## src/rtl/pkg_config.sv

```systemverilog
// -----------------------------------------------------------------------------
// pkg_config
// Shared configuration for the register-file writeback path: data width,
// register count, the writeback starvation limit and the writeback request
// record type.
// -----------------------------------------------------------------------------
package pkg_config;

    localparam int DATA_WIDTH      = 32;
    localparam int NUM_REGISTER    = 32;
    localparam int AW              = $clog2(NUM_REGISTER);

    // Consecutive EX arbitration losses before EX is forced to win (1..15).
    localparam int WB_STARVE_LIMIT = 3;

    // One buffered writeback request.
    typedef struct packed {
        logic                  valid;
        logic [AW-1:0]         addr;
        logic [DATA_WIDTH-1:0] data;
    } wb_req_t;

endpackage : pkg_config

```

## src/rtl/rf_wb_arbiter_hold_buf.sv

```systemverilog
// -----------------------------------------------------------------------------
// wb_hold_buf
// Single-entry writeback holding buffer behind a valid/ready handshake.
// Writes addressed to x0 complete the handshake but are never stored.
//
// Ports:
//   clk_i, rst_i  clock, asynchronous active-high reset
//   valid_i       upstream request
//   ready_o       buffer can accept (empty, or being drained this cycle)
//   addr_i/data_i upstream destination register / write data
//   grant_i       arbiter selected this buffer; it drains at the next edge
//   occ_o         buffer holds a write
//   addr_o/data_o buffered destination register / write data
// -----------------------------------------------------------------------------
module wb_hold_buf
    import pkg_config::*;
#(
    parameter int DATA_WIDTH   = pkg_config::DATA_WIDTH,
    parameter int NUM_REGISTER = pkg_config::NUM_REGISTER,
    localparam int AW          = $clog2(NUM_REGISTER)
) (
    input  logic                  clk_i,
    input  logic                  rst_i,
    input  logic                  valid_i,
    output logic                  ready_o,
    input  logic [AW-1:0]         addr_i,
    input  logic [DATA_WIDTH-1:0] data_i,
    input  logic                  grant_i,
    output logic                  occ_o,
    output logic [AW-1:0]         addr_o,
    output logic [DATA_WIDTH-1:0] data_o
);

    logic                  valid_q, valid_d;
    logic [AW-1:0]         addr_q,  addr_d;
    logic [DATA_WIDTH-1:0] data_q,  data_d;
    logic                  accept;

    assign ready_o = !rst_i && (!valid_q || grant_i);
    assign accept  = valid_i && ready_o;

    // NOTE: every signal assigned in an always_comb gets a default first, so no
    // path leaves it unassigned and no latch is inferred.
    always_comb begin
        valid_d = valid_q;
        addr_d  = addr_q;
        data_d  = data_q;
        if (grant_i) begin
            valid_d = 1'b0;
        end
        // A same-edge transfer refills the slot being drained; x0 is dropped.
        if (accept && (addr_i != '0)) begin
            valid_d = 1'b1;
            addr_d  = addr_i;
            data_d  = data_i;
        end
    end

    // NOTE: state registers use non-blocking assignments so every flop samples
    // pre-edge values regardless of block ordering.
    // NOTE: the payload is reset too; it is only two small registers and it
    // keeps the outputs clean during and straight after reset.
    always_ff @(posedge clk_i or posedge rst_i) begin
        if (rst_i) begin
            valid_q <= 1'b0;
            addr_q  <= '0;
            data_q  <= '0;
        end else begin
            valid_q <= valid_d;
            addr_q  <= addr_d;
            data_q  <= data_d;
        end
    end

    assign occ_o  = valid_q;
    assign addr_o = addr_q;
    assign data_o = data_q;

endmodule : wb_hold_buf

```

## src/rtl/rf_wb_arbiter.sv

```systemverilog
// -----------------------------------------------------------------------------
// rf_wb_arbiter
// Shares the register_file single write port between the EX stage and the
// LSU. Each requester lands in a one-entry holding buffer; a fixed-priority
// arbiter (LSU first, EX forced after STARVE_LIMIT losses) drives the port.
// Also exports a mask of registers with a buffered, not yet retired write.
//
// Ports:
//   clk_i, rst_i                 clock, asynchronous active-high reset
//   ex_valid_i/ex_ready_o        EX handshake
//   ex_rd_addr_i/ex_rd_i         EX destination register / data
//   lsu_valid_i/lsu_ready_o      LSU handshake
//   lsu_rd_addr_i/lsu_rd_i       LSU destination register / data
//   we_o/rd_addr_o/rd_o          register_file write port
//   pending_mask_o               bit r set while a write to xr is buffered
// -----------------------------------------------------------------------------
module rf_wb_arbiter
    import pkg_config::*;
#(
    parameter int DATA_WIDTH   = pkg_config::DATA_WIDTH,
    parameter int NUM_REGISTER = pkg_config::NUM_REGISTER,
    parameter int STARVE_LIMIT = pkg_config::WB_STARVE_LIMIT,
    localparam int AW          = $clog2(NUM_REGISTER)
) (
    input  logic                    clk_i,
    input  logic                    rst_i,
    input  logic                    ex_valid_i,
    output logic                    ex_ready_o,
    input  logic [AW-1:0]           ex_rd_addr_i,
    input  logic [DATA_WIDTH-1:0]   ex_rd_i,
    input  logic                    lsu_valid_i,
    output logic                    lsu_ready_o,
    input  logic [AW-1:0]           lsu_rd_addr_i,
    input  logic [DATA_WIDTH-1:0]   lsu_rd_i,
    output logic                    we_o,
    output logic [AW-1:0]           rd_addr_o,
    output logic [DATA_WIDTH-1:0]   rd_o,
    output logic [NUM_REGISTER-1:0] pending_mask_o
);

    localparam logic [3:0] STARVE_MAX = 4'(STARVE_LIMIT);

    logic                  ex_occ,   lsu_occ;
    logic [AW-1:0]         ex_addr,  lsu_addr;
    logic [DATA_WIDTH-1:0] ex_data,  lsu_data;
    logic                  ex_grant, lsu_grant;
    logic [3:0]            starve_cnt_q, starve_cnt_d;

    wb_hold_buf #(
        .DATA_WIDTH   (DATA_WIDTH),
        .NUM_REGISTER (NUM_REGISTER)
    ) u_ex_buf (
        .clk_i   (clk_i),
        .rst_i   (rst_i),
        .valid_i (ex_valid_i),
        .ready_o (ex_ready_o),
        .addr_i  (ex_rd_addr_i),
        .data_i  (ex_rd_i),
        .grant_i (ex_grant),
        .occ_o   (ex_occ),
        .addr_o  (ex_addr),
        .data_o  (ex_data)
    );

    wb_hold_buf #(
        .DATA_WIDTH   (DATA_WIDTH),
        .NUM_REGISTER (NUM_REGISTER)
    ) u_lsu_buf (
        .clk_i   (clk_i),
        .rst_i   (rst_i),
        .valid_i (lsu_valid_i),
        .ready_o (lsu_ready_o),
        .addr_i  (lsu_rd_addr_i),
        .data_i  (lsu_rd_i),
        .grant_i (lsu_grant),
        .occ_o   (lsu_occ),
        .addr_o  (lsu_addr),
        .data_o  (lsu_data)
    );

    // Arbitration. On a same-register conflict LSU always goes first so the
    // younger EX value is the one left in the register file.
    always_comb begin
        ex_grant  = 1'b0;
        lsu_grant = 1'b0;
        if (ex_occ && !lsu_occ) begin
            ex_grant = 1'b1;
        end else if (lsu_occ && !ex_occ) begin
            lsu_grant = 1'b1;
        end else if (ex_occ && lsu_occ) begin
            if (ex_addr == lsu_addr) begin
                lsu_grant = 1'b1;
            end else if (starve_cnt_q == STARVE_MAX) begin
                ex_grant = 1'b1;
            end else begin
                lsu_grant = 1'b1;
            end
        end
    end

    // Count consecutive EX losses; any EX win or empty EX buffer clears it.
    always_comb begin
        starve_cnt_d = '0;
        if (ex_occ && lsu_grant) begin
            starve_cnt_d = (starve_cnt_q == STARVE_MAX) ? STARVE_MAX
                                                        : starve_cnt_q + 4'd1;
        end
    end

    always_ff @(posedge clk_i or posedge rst_i) begin
        if (rst_i) begin
            starve_cnt_q <= '0;
        end else begin
            starve_cnt_q <= starve_cnt_d;
        end
    end

    // Write port: winner contents, all zero when idle. Buffers clear
    // asynchronously on reset, so the port goes quiet immediately.
    always_comb begin
        we_o      = 1'b0;
        rd_addr_o = '0;
        rd_o      = '0;
        if (lsu_grant) begin
            we_o      = 1'b1;
            rd_addr_o = lsu_addr;
            rd_o      = lsu_data;
        end else if (ex_grant) begin
            we_o      = 1'b1;
            rd_addr_o = ex_addr;
            rd_o      = ex_data;
        end
    end

    // Buffers never hold x0, and bit 0 is skipped so it stays constant zero.
    always_comb begin
        pending_mask_o = '0;
        for (int r = 1; r < NUM_REGISTER; r++) begin
            pending_mask_o[r] = (ex_occ  && (ex_addr  == AW'(r))) ||
                                (lsu_occ && (lsu_addr == AW'(r)));
        end
    end

endmodule : rf_wb_arbiter
```

## config.mk

```make
export PLATFORM = ihp-sg13g2
export DESIGN_NAME = rf_wb_arbiter
export DESIGN_NICKNAME = d
export VERILOG_FILES = /design/src/rtl/pkg_config.sv /design/src/rtl/rf_wb_arbiter_hold_buf.sv /design/src/rtl/rf_wb_arbiter.sv
export SDC_FILE = /design/constraint.sdc
export NUM_CORES = 1
export LEC_CHECK = 0
export BUFFER_PORTS_ARGS = -buffer_cell sg13g2_buf_2
export CAP_MARGIN = 20
export CORE_UTILIZATION = 41
export DETAILED_ROUTE_END_ITERATION = 10
export GPL_TIMING_DRIVEN = 0
export MAX_ROUTING_LAYER = Metal4
export PLACE_DENSITY = 0.76
export SYNTH_ARGS = -nofsm -noshare
export SYNTH_HDL_FRONTEND = slang
export SYNTH_SLANG_ARGS = --single-unit
```

## constraint.sdc

```tcl
create_clock -name clk_i -period 2.92 [get_ports clk_i]
set_clock_uncertainty 0.05 [all_clocks]
set_input_delay 0.292 -clock clk_i [delete_from_list [all_inputs] [get_ports clk_i]]
set_output_delay 0.292 -clock clk_i [all_outputs]
set_load 0.01 [all_outputs]
```

==> run metrics, run 1 <==
TAP cells=0; CTS root buffer=buf_8; Overall Power=0.00338 W; r2r setup slk=720 ps; post-route ant nets=0; share of layout cells above drive strength 1=31.0%; Initial Utilization=42.1%; Syn Area/Cell=18.1 um^2; worst vdd ir=0.00352 V; gr usage total=11.9%; Core ar.=18,900 um^2; routed wire length=19,100 um; Syn Inst Count=441; CTS H-Tree Depth=4; I/O Buffers=148; pin count of the biggest net entering global routing=17; max-cap check violation count=0; DRC viols=0; Overflow after GRT=0; global placement routability congestion=0.711; failing checks=max-fanout violations; pins over their fanout limit=1; r2r worst-path depth=11; outcome=finished, violations left; post-synthesis cell type count=30; Hold Startpoint=lsu_rd_i[14]; vias per std cell=5.86; wl on Metal2=9860 um; crit path launch=u_lsu_buf.addr_o[3]; Core Util, Final=54.5%; power per cell area=327 nW/um^2; hold path cells=2; CP Capture Type=output pin; Worst slew margin=84.7%; Clock Path Buffers=2; Slew Viols, Final=0; DR iter-0 viols=156; Max Freq=432 MHz; Final setup viols=0; Worst R2R End=u_ex_buf.data_o[17]; Post-DP HPWL=15,900 um; boundary pin count=150; vias in the first global route=4,132; Metal4 WL post-DR=331 um; row count=36; Seq. cell area=3920 um^2; area delta synth->final=29.5%; CP startpoint kind=flip-flop; crit path max fanout=8; Hold WC Path Type=in2reg; Top Metal Used=Metal4; first-pass GRT wire length=29,300 um; minimum clock period after layout=2310 ps; Chip Width=175 um; Hold Crit Endpoint=u_lsu_buf.data_o[14]; Initial DRT Pass Iterations=4; fin crit share=79.3%; Post-Syn Nets=519; Post-CTS Hold Fix Bufs=0; Pleak=617 nW; Cell Area, Synth=7980 um^2; CTS resizes=0; critical path arrival=1970 ps; Metal3 routed WL=8870 um; Vert. Die Dim=175 um; Tightest Pin Transition=383 ps; initial antenna violation count=0; register area share after synthesis=49.1%; full die area=30,500 um^2; Clock Latency Late Sink=290 ps; CTS tree=built; Layout Nets=722; ANT cells=0; post-synthesis register bit count=80; TritonCTS buffer count=17; routed len/inst=29.7 um; CTS Sinks=80; yosys warns=1; post-CTS setup buffer count=0; Data required, critical path=2580 ps; unrepaired setup endpoints after global routing=no; setup TNS=0 ps; # fillers=1,057; vias after detailed routing=3,762; critical path class=reg2out; clk slew on worst S/H paths=30 ps; area taken by multi-input logic gates=3260 um^2; Final Hold Fails=0; reg2reg start=u_lsu_buf.addr_o[3]
[state kept, by name, summed over array words and instances, names as in the netlist]
signal,cells
u_ex_buf.data_o,32
starve_cnt_q,4
u_lsu_buf.data_o,32
u_lsu_buf.occ_o,1
u_ex_buf.occ_o,1
u_lsu_buf.addr_o,5
u_ex_buf.addr_o,5
[cell type report]
| class | count | share of cell area (%) |
|---|---|---|
| tie | 1 | 0.0702 |
| multi-input combinational | 286 | 31.6 |
| buffer | 34 | 5.55 |
| timing repair buffer | 184 | 15.5 |
| sequential | 80 | 37.9 |
| inverter | 40 | 2.11 |
| clock buffer | 17 | 7.25 |
[logic make-up (layout without fill, tap and decap cells)]
group / after synthesis / in the layout / share of synthesized area, %
simple gates: 91 / 91 / 9.57
buf+inv: 74 / 275 / 9.91
mux: 74 / 74 / 16.9
flops: 80 / 80 / 49.1
compound gates: 114 / 114 / 13.1
other cells: 1 / 1 / 0.0910
xor+xnor: 7 / 7 / 1.27
[where the power goes]
part / switching (W) / total (W) / internal (W)
Clock: 0.000339 / 0.00116 / 0.000818
Combinational: 0.000233 / 0.000494 / 0.000260
Sequential: 0.0000594 / 0.00173 / 0.00167
[how the worst max path moves through the flow]
stage                     slack [ps]                  end  depth (start not counted)
after floorplan                  570   u_ex_buf.addr_o[4]                          6
after global placement          -110  u_ex_buf.data_o[20]                          7
after detailed placement         650  u_ex_buf.data_o[16]                         11
after CTS                        580             rd_o[23]                         12
after global routing             410             rd_o[10]                         12
final                            610             rd_o[10]                         12
[worst max-delay path: stages (launching register included)]
cell      delay (ps)
dfrbpq_1         180
buf_8             70
buf_1            160
xor2_1           120
nor3_2           130
a21oi_1          100
nand2b_1          90
buf_2             90
buf_1            160
buf_2            130
buf_1            160
o21ai_1          160
buf_2            120
[cell usage after synthesis]
library cell | n | area (um^2)
a21oi_1 | 5 | 45.4
a21oi_2 | 2 | 29.0
and2_1 | 1 | 9.07
and3_1 | 1 | 12.7
buf_1 | 10 | 72.6
buf_16 | 5 | 227
buf_2 | 12 | 109
buf_8 | 7 | 165
dfrbpq_1 | 80 | 3920
inv_1 | 40 | 218
mux2_1 | 69 | 1250
mux2_2 | 5 | 99.8
nand2_1 | 38 | 276
nand2b_1 | 10 | 90.7
nand2b_2 | 1 | 14.5
nand3_1 | 7 | 63.5
nand3b_1 | 1 | 12.7
nor2_1 | 14 | 102
nor2_2 | 1 | 10.9
nor2b_1 | 5 | 45.4
nor3_1 | 5 | 45.4
nor3_2 | 1 | 16.3
nor4_1 | 1 | 10.9
o21ai_1 | 107 | 971
or2_1 | 3 | 27.2
or3_1 | 1 | 12.7
or4_1 | 1 | 14.5
tielo | 1 | 7.26
xnor2_1 | 2 | 29.0
xor2_1 | 5 | 72.6
[per-layer routing]
layer   global-route usage (%)  vias up
Metal4                       0        0
Metal3                    14.1       72
Metal1                       -     1956
Metal2                    21.0     1734
Metal5                       -        -
[per-stage QoR]
stage / hold slack (ps) / worst slack, ps / cell area, um^2 / instances
2_1_floorplan: 228 / 567 / 7980 / 441
3_3_place_gp: 242 / -113 / 9320 / 589
3_5_place_dp: 259 / 648 / 9580 / 625
4_1_cts: 124 / 579 / 10300 / 642
5_1_grt: 115 / 414 / 10300 / 642
6_report: 138 / 606 / 10300 / 642
[cell usage in the layout (no fill, tap or decap), types with 10 or more instances in the layout]
cell type / synthesis / final
buf_2: 12 / 160
o21ai_1: 107 / 107
dfrbpq_1: 80 / 80
mux2_1: 69 / 69
buf_1: 10 / 46
inv_1: 40 / 40
nand2_1: 38 / 38
buf_16: 5 / 21
nor2_1: 14 / 14
nand2b_1: 10 / 10
Power figures use the tool's default switching activity.
==> inputs of run 2 (changes only) <==
--- a/config.mk
+++ b/config.mk
@@ -11,7 +11,7 @@
 export DETAILED_ROUTE_END_ITERATION = 10
 export GPL_TIMING_DRIVEN = 0
 export MAX_ROUTING_LAYER = Metal4
-export PLACE_DENSITY = 0.76
+export PLACE_DENSITY = 0.79
 export SYNTH_ARGS = -nofsm -noshare
 export SYNTH_HDL_FRONTEND = slang
 export SYNTH_SLANG_ARGS = --single-unit
==> constraint.sdc (replaced) <==
create_clock -name clk_i -period 2 [get_ports clk_i]
set_clock_uncertainty 0.05 [all_clocks]
set_input_delay 0.2 -clock clk_i [delete_from_list [all_inputs] [get_ports clk_i]]
set_output_delay 0.2 -clock clk_i [all_outputs]
set_load 0.01 [all_outputs]
==> run 2 against run 1 <==
The run still ends with max-fanout violations unresolved. Flip-flop and latch count stayed put. Via count is 2.9% higher. Global-route usage hardly changed. Cell count is 0.62% higher. Sequential power is 46% higher. Cell area is 2.1% higher. Sequential share of layout area is 0.77 points lower. Die area stayed put. Power is 47% higher. Critical path type unchanged. Largest power group unchanged. Highest routed layer unchanged.
==> run metrics, run 2 (same netlist as run 1, synthesis figures left out) <==
Pleak=613 nW (was 617 nW); outcome=finished, violations left (unchanged); pins over their fanout limit=1 (unchanged); CTS H-Tree Depth=4 (unchanged); CP Capture Type=output pin (unchanged); CTS Sinks=80 (unchanged); Hold Startpoint=lsu_rd_i[28] (was lsu_rd_i[14]); Hold WC Path Type=in2reg (unchanged); r2r setup slk=150 ps (was 720 ps); Worst slew margin=88.6% (was 84.7%); Initial DRT Pass Iterations=4 (unchanged); hold path cells=2 (unchanged); clk slew on worst S/H paths=30 ps (about the same); unrepaired setup endpoints after global routing=yes (was no); row count=36 (unchanged); crit-path cells=buf_8, buf_8, xor2_1, nor3_2, a21oi_2, nand2b_1, buf_2, buf_8, buf_2, buf_8, o21ai_1, buf_2 (was buf_8, buf_1, xor2_1, nor3_2, a21oi_1, nand2b_1, buf_2, buf_1, buf_2, buf_1, o21ai_1, buf_2); routed len/inst=30.3 um (was 29.7 um); I/O Buffers=148 (unchanged); vias in the first global route=4,117 (was 4,132); worst vdd ir=0.00627 V (was 0.00352 V); Buf/Inv on CP=7 (unchanged); CP startpoint kind=flip-flop (unchanged); TritonCTS buffer count=17 (unchanged); Hold Crit Endpoint=u_lsu_buf.data_o[28] (was u_lsu_buf.data_o[14]); area delta synth->final=32.2% (was 29.5%); Data required, critical path=1750 ps (was 2580 ps); critical path arrival=1640 ps (was 1970 ps); Overflow after GRT=0 (unchanged); power per cell area=471 nW/um^2 (was 327 nW/um^2); gr usage total=11.9% (about the same); ANT cells=0 (unchanged); Max Freq=529 MHz; Clock Path Buffers=2 (unchanged); Tightest Pin Transition=285 ps (was 383 ps); CTS root buffer=buf_8 (unchanged); Metal4 WL post-DR=472 um (was 331 um); Core ar.=18,900 um^2 (unchanged); Vert. Die Dim=175 um (unchanged); # fillers=1,036 (was 1,057); fin crit share=94.6%; Final Hold Fails=0 (unchanged); vias per std cell=5.99 (was 5.86); vias after detailed routing=3,870 (was 3,762); Slew Viols, Final=0 (unchanged); Clock Latency Late Sink=290 ps (about the same); CP peak stage delay=180 ps (about the same); Layout Nets=726 (was 722); minimum clock period after layout=1890 ps; TAP cells=0 (unchanged); DR iter-0 viols=160 (was 156); Initial Utilization=42.1% (unchanged); initial antenna violation count=0 (unchanged); area taken by multi-input logic gates=3270 um^2 (was 3260 um^2); Seq. cell area=3920 um^2 (about the same); global placement routability congestion=0.716 (was 0.711); failing checks=max-fanout violations (unchanged); routed wire length=19,500 um (was 19,100 um); most frequent cells in the layout=buf_2, o21ai_1, dfrbpq_1 (unchanged); full die area=30,500 um^2 (unchanged); max-cap check violation count=0 (unchanged); commonest non-fill, non-tap cell in the layout=buf_2 (unchanged); Worst path top cell family by delay=buffers and inverters (unchanged); crit path max fanout=8 (unchanged); r2r worst-path depth=11 (unchanged); Setup WS pre-CTS=-151 ps (was 648 ps); critical path class=reg2out (unchanged); CTS tree=built (unchanged); Post-CTS Hold Fix Bufs=0 (unchanged); reg2reg start=u_lsu_buf.addr_o[3] (unchanged); first-pass GRT wire length=29,000 um (was 29,300 um); crit-path most repeated cell=buf_8; post-route ant nets=0 (unchanged); share of layout cells above drive strength 1=34.1% (was 31.0%); worst hold slack=46.4 ps (was 138 ps); Crit-path slowest cell=dfrbpq_2 (was dfrbpq_1); setup TNS=0 ps (unchanged); Post-DP HPWL=16,000 um (was 15,900 um); Worst R2R End=u_lsu_buf.data_o[26] (was u_ex_buf.data_o[17]); Final setup viols=0 (unchanged); boundary pin count=150 (unchanged); Metal3 routed WL=8860 um (was 8870 um); wl on Metal2=10,200 um (was 9860 um); setup ws final=108 ps (was 606 ps); DRC viols=0 (unchanged); pin count of the biggest net entering global routing=17 (unchanged); Chip Width=175 um (unchanged)
run 2: cell count changes in the layout (fill, tap and decap cells not counted), moves of 4 or more:
cell   before  now
buf_2     160  164
buf_4       0    6
buf_1      46   32
buf_8       8   16
run 2: layout make-up:
cell class,count,share of cell area [%]
Sequential cell,80,37.2
Multi-Input combinational cell,286,31.0
Timing Repair Buffer,188,17.0
Clock buffer,17,7.10
Buffer,34,5.64
Inverter,40,2.08
Tie cell,1,0.0688
run 2: timing repair:
action | 4_1_cts | 5_1_grt
endpoints found under the setup margin | 71 | 46
setup buffers | 0 | 3
pin swaps | 1 | 15
resized for setup | 19 | 23
run 2: metal layers:
metal | up-vias | share of wire, % | GRT usage [%]
Metal1 | 1963 | - | -
Metal2 | 1819 | 52 | 21.4
Metal3 | 88 | 45 | 13.7
Metal4 | 0 | 2.4 | 0.208
Metal5 | - | 0 | -
run 2: where the power goes:
part           internal [W]  switching, W
sequential          0.00244     0.0000876
combinational      0.000397      0.000351
clock               0.00119      0.000502
run 2: through the flow:
stage	cells	total power [W]	utilization, %	area (um^2)
after global placement	589	0.00322	49.2	9320
final	646	0.00497	55.7	10600
after CTS	643	0.00498	54.9	10400
after global routing	646	0.00514	55.7	10600
after floorplan	441	0.00299	-	7980
after detailed placement	626	0.00327	50.6	9590
run 2: how the worst max path moves through the flow:
stage	from	end	slack [ps]	cells after the start
final	u_lsu_buf.addr_o[3]	rd_o[6]	110	12
after global routing	u_lsu_buf.addr_o[3]	rd_o[5]	-20	12
after CTS	u_lsu_buf.addr_o[3]	rd_o[19]	20	12
after detailed placement	u_lsu_buf.addr_o[3]	u_ex_buf.data_o[7]	-150	11
after global placement	rst_i	u_ex_buf.data_o[18]	-40	7
after floorplan	rst_i	u_ex_buf.addr_o[4]	390	6
==> inputs of run 3 (changes only) <==
--- a/config.mk
+++ b/config.mk
@@ -10,8 +10,10 @@
 export CORE_UTILIZATION = 41
 export DETAILED_ROUTE_END_ITERATION = 10
 export GPL_TIMING_DRIVEN = 0
+export HOLD_SLACK_MARGIN = 0.12
 export MAX_ROUTING_LAYER = Metal4
 export PLACE_DENSITY = 0.79
 export SYNTH_ARGS = -nofsm -noshare
 export SYNTH_HDL_FRONTEND = slang
 export SYNTH_SLANG_ARGS = --single-unit
+export TNS_END_PERCENT = 5
==> run 3 against run 2 <==
The run still ends with max-fanout violations unresolved. Non-clock buffer count grew 76. Power increased by 2.5%. Highest routed layer unchanged. Via count is 12% higher. Core utilization grew 7.0 points. Register-to-register slack got worse by 20 ps. Cell count is 12% higher. Critical endpoint unchanged.
==> run metrics, run 3 (same netlist as run 1, synthesis figures left out) <==
pin count of the biggest net entering global routing=17 (unchanged); Final Cell Area=11,900 um^2 (was 10,600 um^2); CP startpoint kind=flip-flop (unchanged); Final setup viols=0 (unchanged); most frequent cells in the layout=buf_2, o21ai_1, dfrbpq_1 (unchanged); CTS H-Tree Depth=4 (unchanged); Metal3 routed WL=9100 um (was 8860 um); Worst R2R End=u_lsu_buf.data_o[26] (unchanged); Final Hold Fails=0 (unchanged); gr usage total=13.2% (was 11.9%); Metal4 WL post-DR=774 um (was 472 um); fin crit share=96.6% (was 94.6%); Hold Crit Endpoint=u_lsu_buf.occ_o (was u_lsu_buf.data_o[28]); Pleak=568 nW (was 613 nW); TAP cells=0 (unchanged); CP Capture Type=output pin (unchanged); Initial DRT Pass Iterations=4 (unchanged); Layout Nets=802 (was 726); routed wire length=21,700 um (was 19,500 um); Slew Viols, Final=0 (unchanged); TritonCTS buffer count=17 (unchanged); # fillers=907 (was 1,036); r2r worst-path depth=11 (unchanged); placed cell area=9590 um^2 (unchanged); routed len/inst=30.1 um (was 30.3 um); worst vdd ir=0.00612 V (was 0.00627 V); Chip Width=175 um (unchanged); hold path cells=4 (was 2); I/O Buffers=148 (unchanged); DRC viols=0 (unchanged); Overflow after GRT=0 (unchanged); area delta synth->final=48.9% (was 32.2%); max-cap check violation count=0 (unchanged); vias in the first global route=4,457 (was 4,117); post-route ant nets=0 (unchanged); Worst slew margin=88.5% (was 88.6%); row count=36 (unchanged); Data required, critical path=1750 ps (about the same); boundary pin count=150 (unchanged); initial antenna violation count=0 (unchanged); DR iter-0 viols=226 (was 160); reg2reg start=u_lsu_buf.addr_o[3] (unchanged); Initial Utilization=42.1% (unchanged); Tightest Pin Transition=288 ps (was 285 ps); Hold Startpoint=lsu_valid_i (was lsu_rd_i[28]); area taken by multi-input logic gates=3270 um^2 (unchanged); Seq. cell area=3920 um^2 (unchanged); unrepaired setup endpoints after global routing=yes (unchanged); crit path max fanout=8 (unchanged); power per cell area=429 nW/um^2 (was 471 nW/um^2); clk slew on worst S/H paths=30 ps (about the same); outcome=finished, violations left (unchanged); ANT cells=0 (unchanged); CTS root buffer=buf_8 (unchanged); Max Freq=518 MHz (was 529 MHz); global placement routability congestion=0.716 (unchanged); vias after detailed routing=4,335 (was 3,870); first-pass GRT wire length=32,400 um (was 29,000 um); Core ar.=18,900 um^2 (unchanged); share of layout cells above drive strength 1=30.5% (was 34.1%); r2r setup slk=130 ps (was 150 ps); setup TNS=0 ps (unchanged); critical path arrival=1680 ps (was 1640 ps); CTS Sinks=80 (unchanged); critical path class=reg2out (unchanged); failing checks=max-fanout violations (unchanged); minimum clock period after layout=1930 ps (was 1890 ps); Hold WC Path Type=in2reg (unchanged); wl on Metal2=11,800 um (was 10,200 um); commonest non-fill, non-tap cell in the layout=buf_2 (unchanged); Clock Latency Late Sink=290 ps (about the same); CTS tree=built (unchanged); Post-DP HPWL=16,000 um (unchanged); full die area=30,500 um^2 (unchanged); pins over their fanout limit=1 (unchanged); vias per std cell=6.00 (was 5.99); Vert. Die Dim=175 um (unchanged); Clock Path Buffers=2 (unchanged)
[run 3: cell types whose count changed in the layout (fill, tap and decap cells not counted)]
cell,before,now
buf_1,32,33
buf_16,21,24
buf_2,164,162
buf_8,16,15
dlygate4sd3_1,0,75
[run 3: how the worst max path moves through the flow]
stage / startpoint / endpoint / depth (start not counted)
5_1_grt: u_lsu_buf.addr_o[3] / rd_o[6] / 12
2_1_floorplan: rst_i / u_ex_buf.addr_o[4] / 6
6_report: u_lsu_buf.addr_o[3] / rd_o[6] / 12
4_1_cts: u_lsu_buf.addr_o[3] / rd_o[19] / 12
3_3_place_gp: rst_i / u_ex_buf.data_o[18] / 7
3_5_place_dp: u_lsu_buf.addr_o[3] / u_ex_buf.data_o[7] / 11
[run 3: layout make-up]
type | instances | area share (%)
Sequential cell | 80 | 33.0
Multi-Input combinational cell | 286 | 27.5
Timing Repair Buffer | 264 | 26.0
Clock buffer | 17 | 6.31
Buffer | 34 | 5.25
Inverter | 40 | 1.85
Tie cell | 1 | 0.0611
[run 3: timing repair]
item	in CTS	in global routing
setup buffers	0	4
endpoints found under the hold margin	75	0
resized for setup	19	30
hold buffers	75	0
pin swaps	1	10
gates cloned	0	0
endpoints found under the setup margin	71	46
[run 3: worst max-delay path: stages (launching register included)]
cell	delay (ps)
dfrbpq_2	180
buf_8	70
buf_8	80
xor2_1	110
nor3_2	140
a21oi_2	90
nand2b_1	100
buf_2	90
buf_8	90
buf_4	90
buf_16	80
o21ai_1	130
buf_2	140
[run 3: power by group]
group / switching [W] / internal [W]
combinational: 0.000378 / 0.000484
sequential: 0.0000902 / 0.00244
clock: 0.000509 / 0.00119
total: 0.000977 / 0.00412
[run 3: routing by layer]
layer | share of wire [%] | global-route usage [%] | vias up
Metal1 | - | - | 2114
Metal2 | 55 | 25.0 | 2066
Metal3 | 42 | 14.1 | 155
Metal4 | 3.6 | 0.356 | 0
Metal5 | 0 | - | -
[run 3: metrics by stage]
stage / total power [W] / hold slack [ps] / worst slack, ps / utilization [%] / cells
after floorplan: 0.00299 / 228 / 388 / - / 441
after global placement: 0.00322 / 243 / -43.2 / 49.2 / 589
after detailed placement: 0.00327 / 260 / -151 / 50.6 / 626
after CTS: 0.00507 / 126 / 16.2 / 61.4 / 718
after global routing: 0.00526 / 157 / -38.1 / 62.7 / 722
final: 0.00510 / 151 / 68.6 / 62.7 / 722
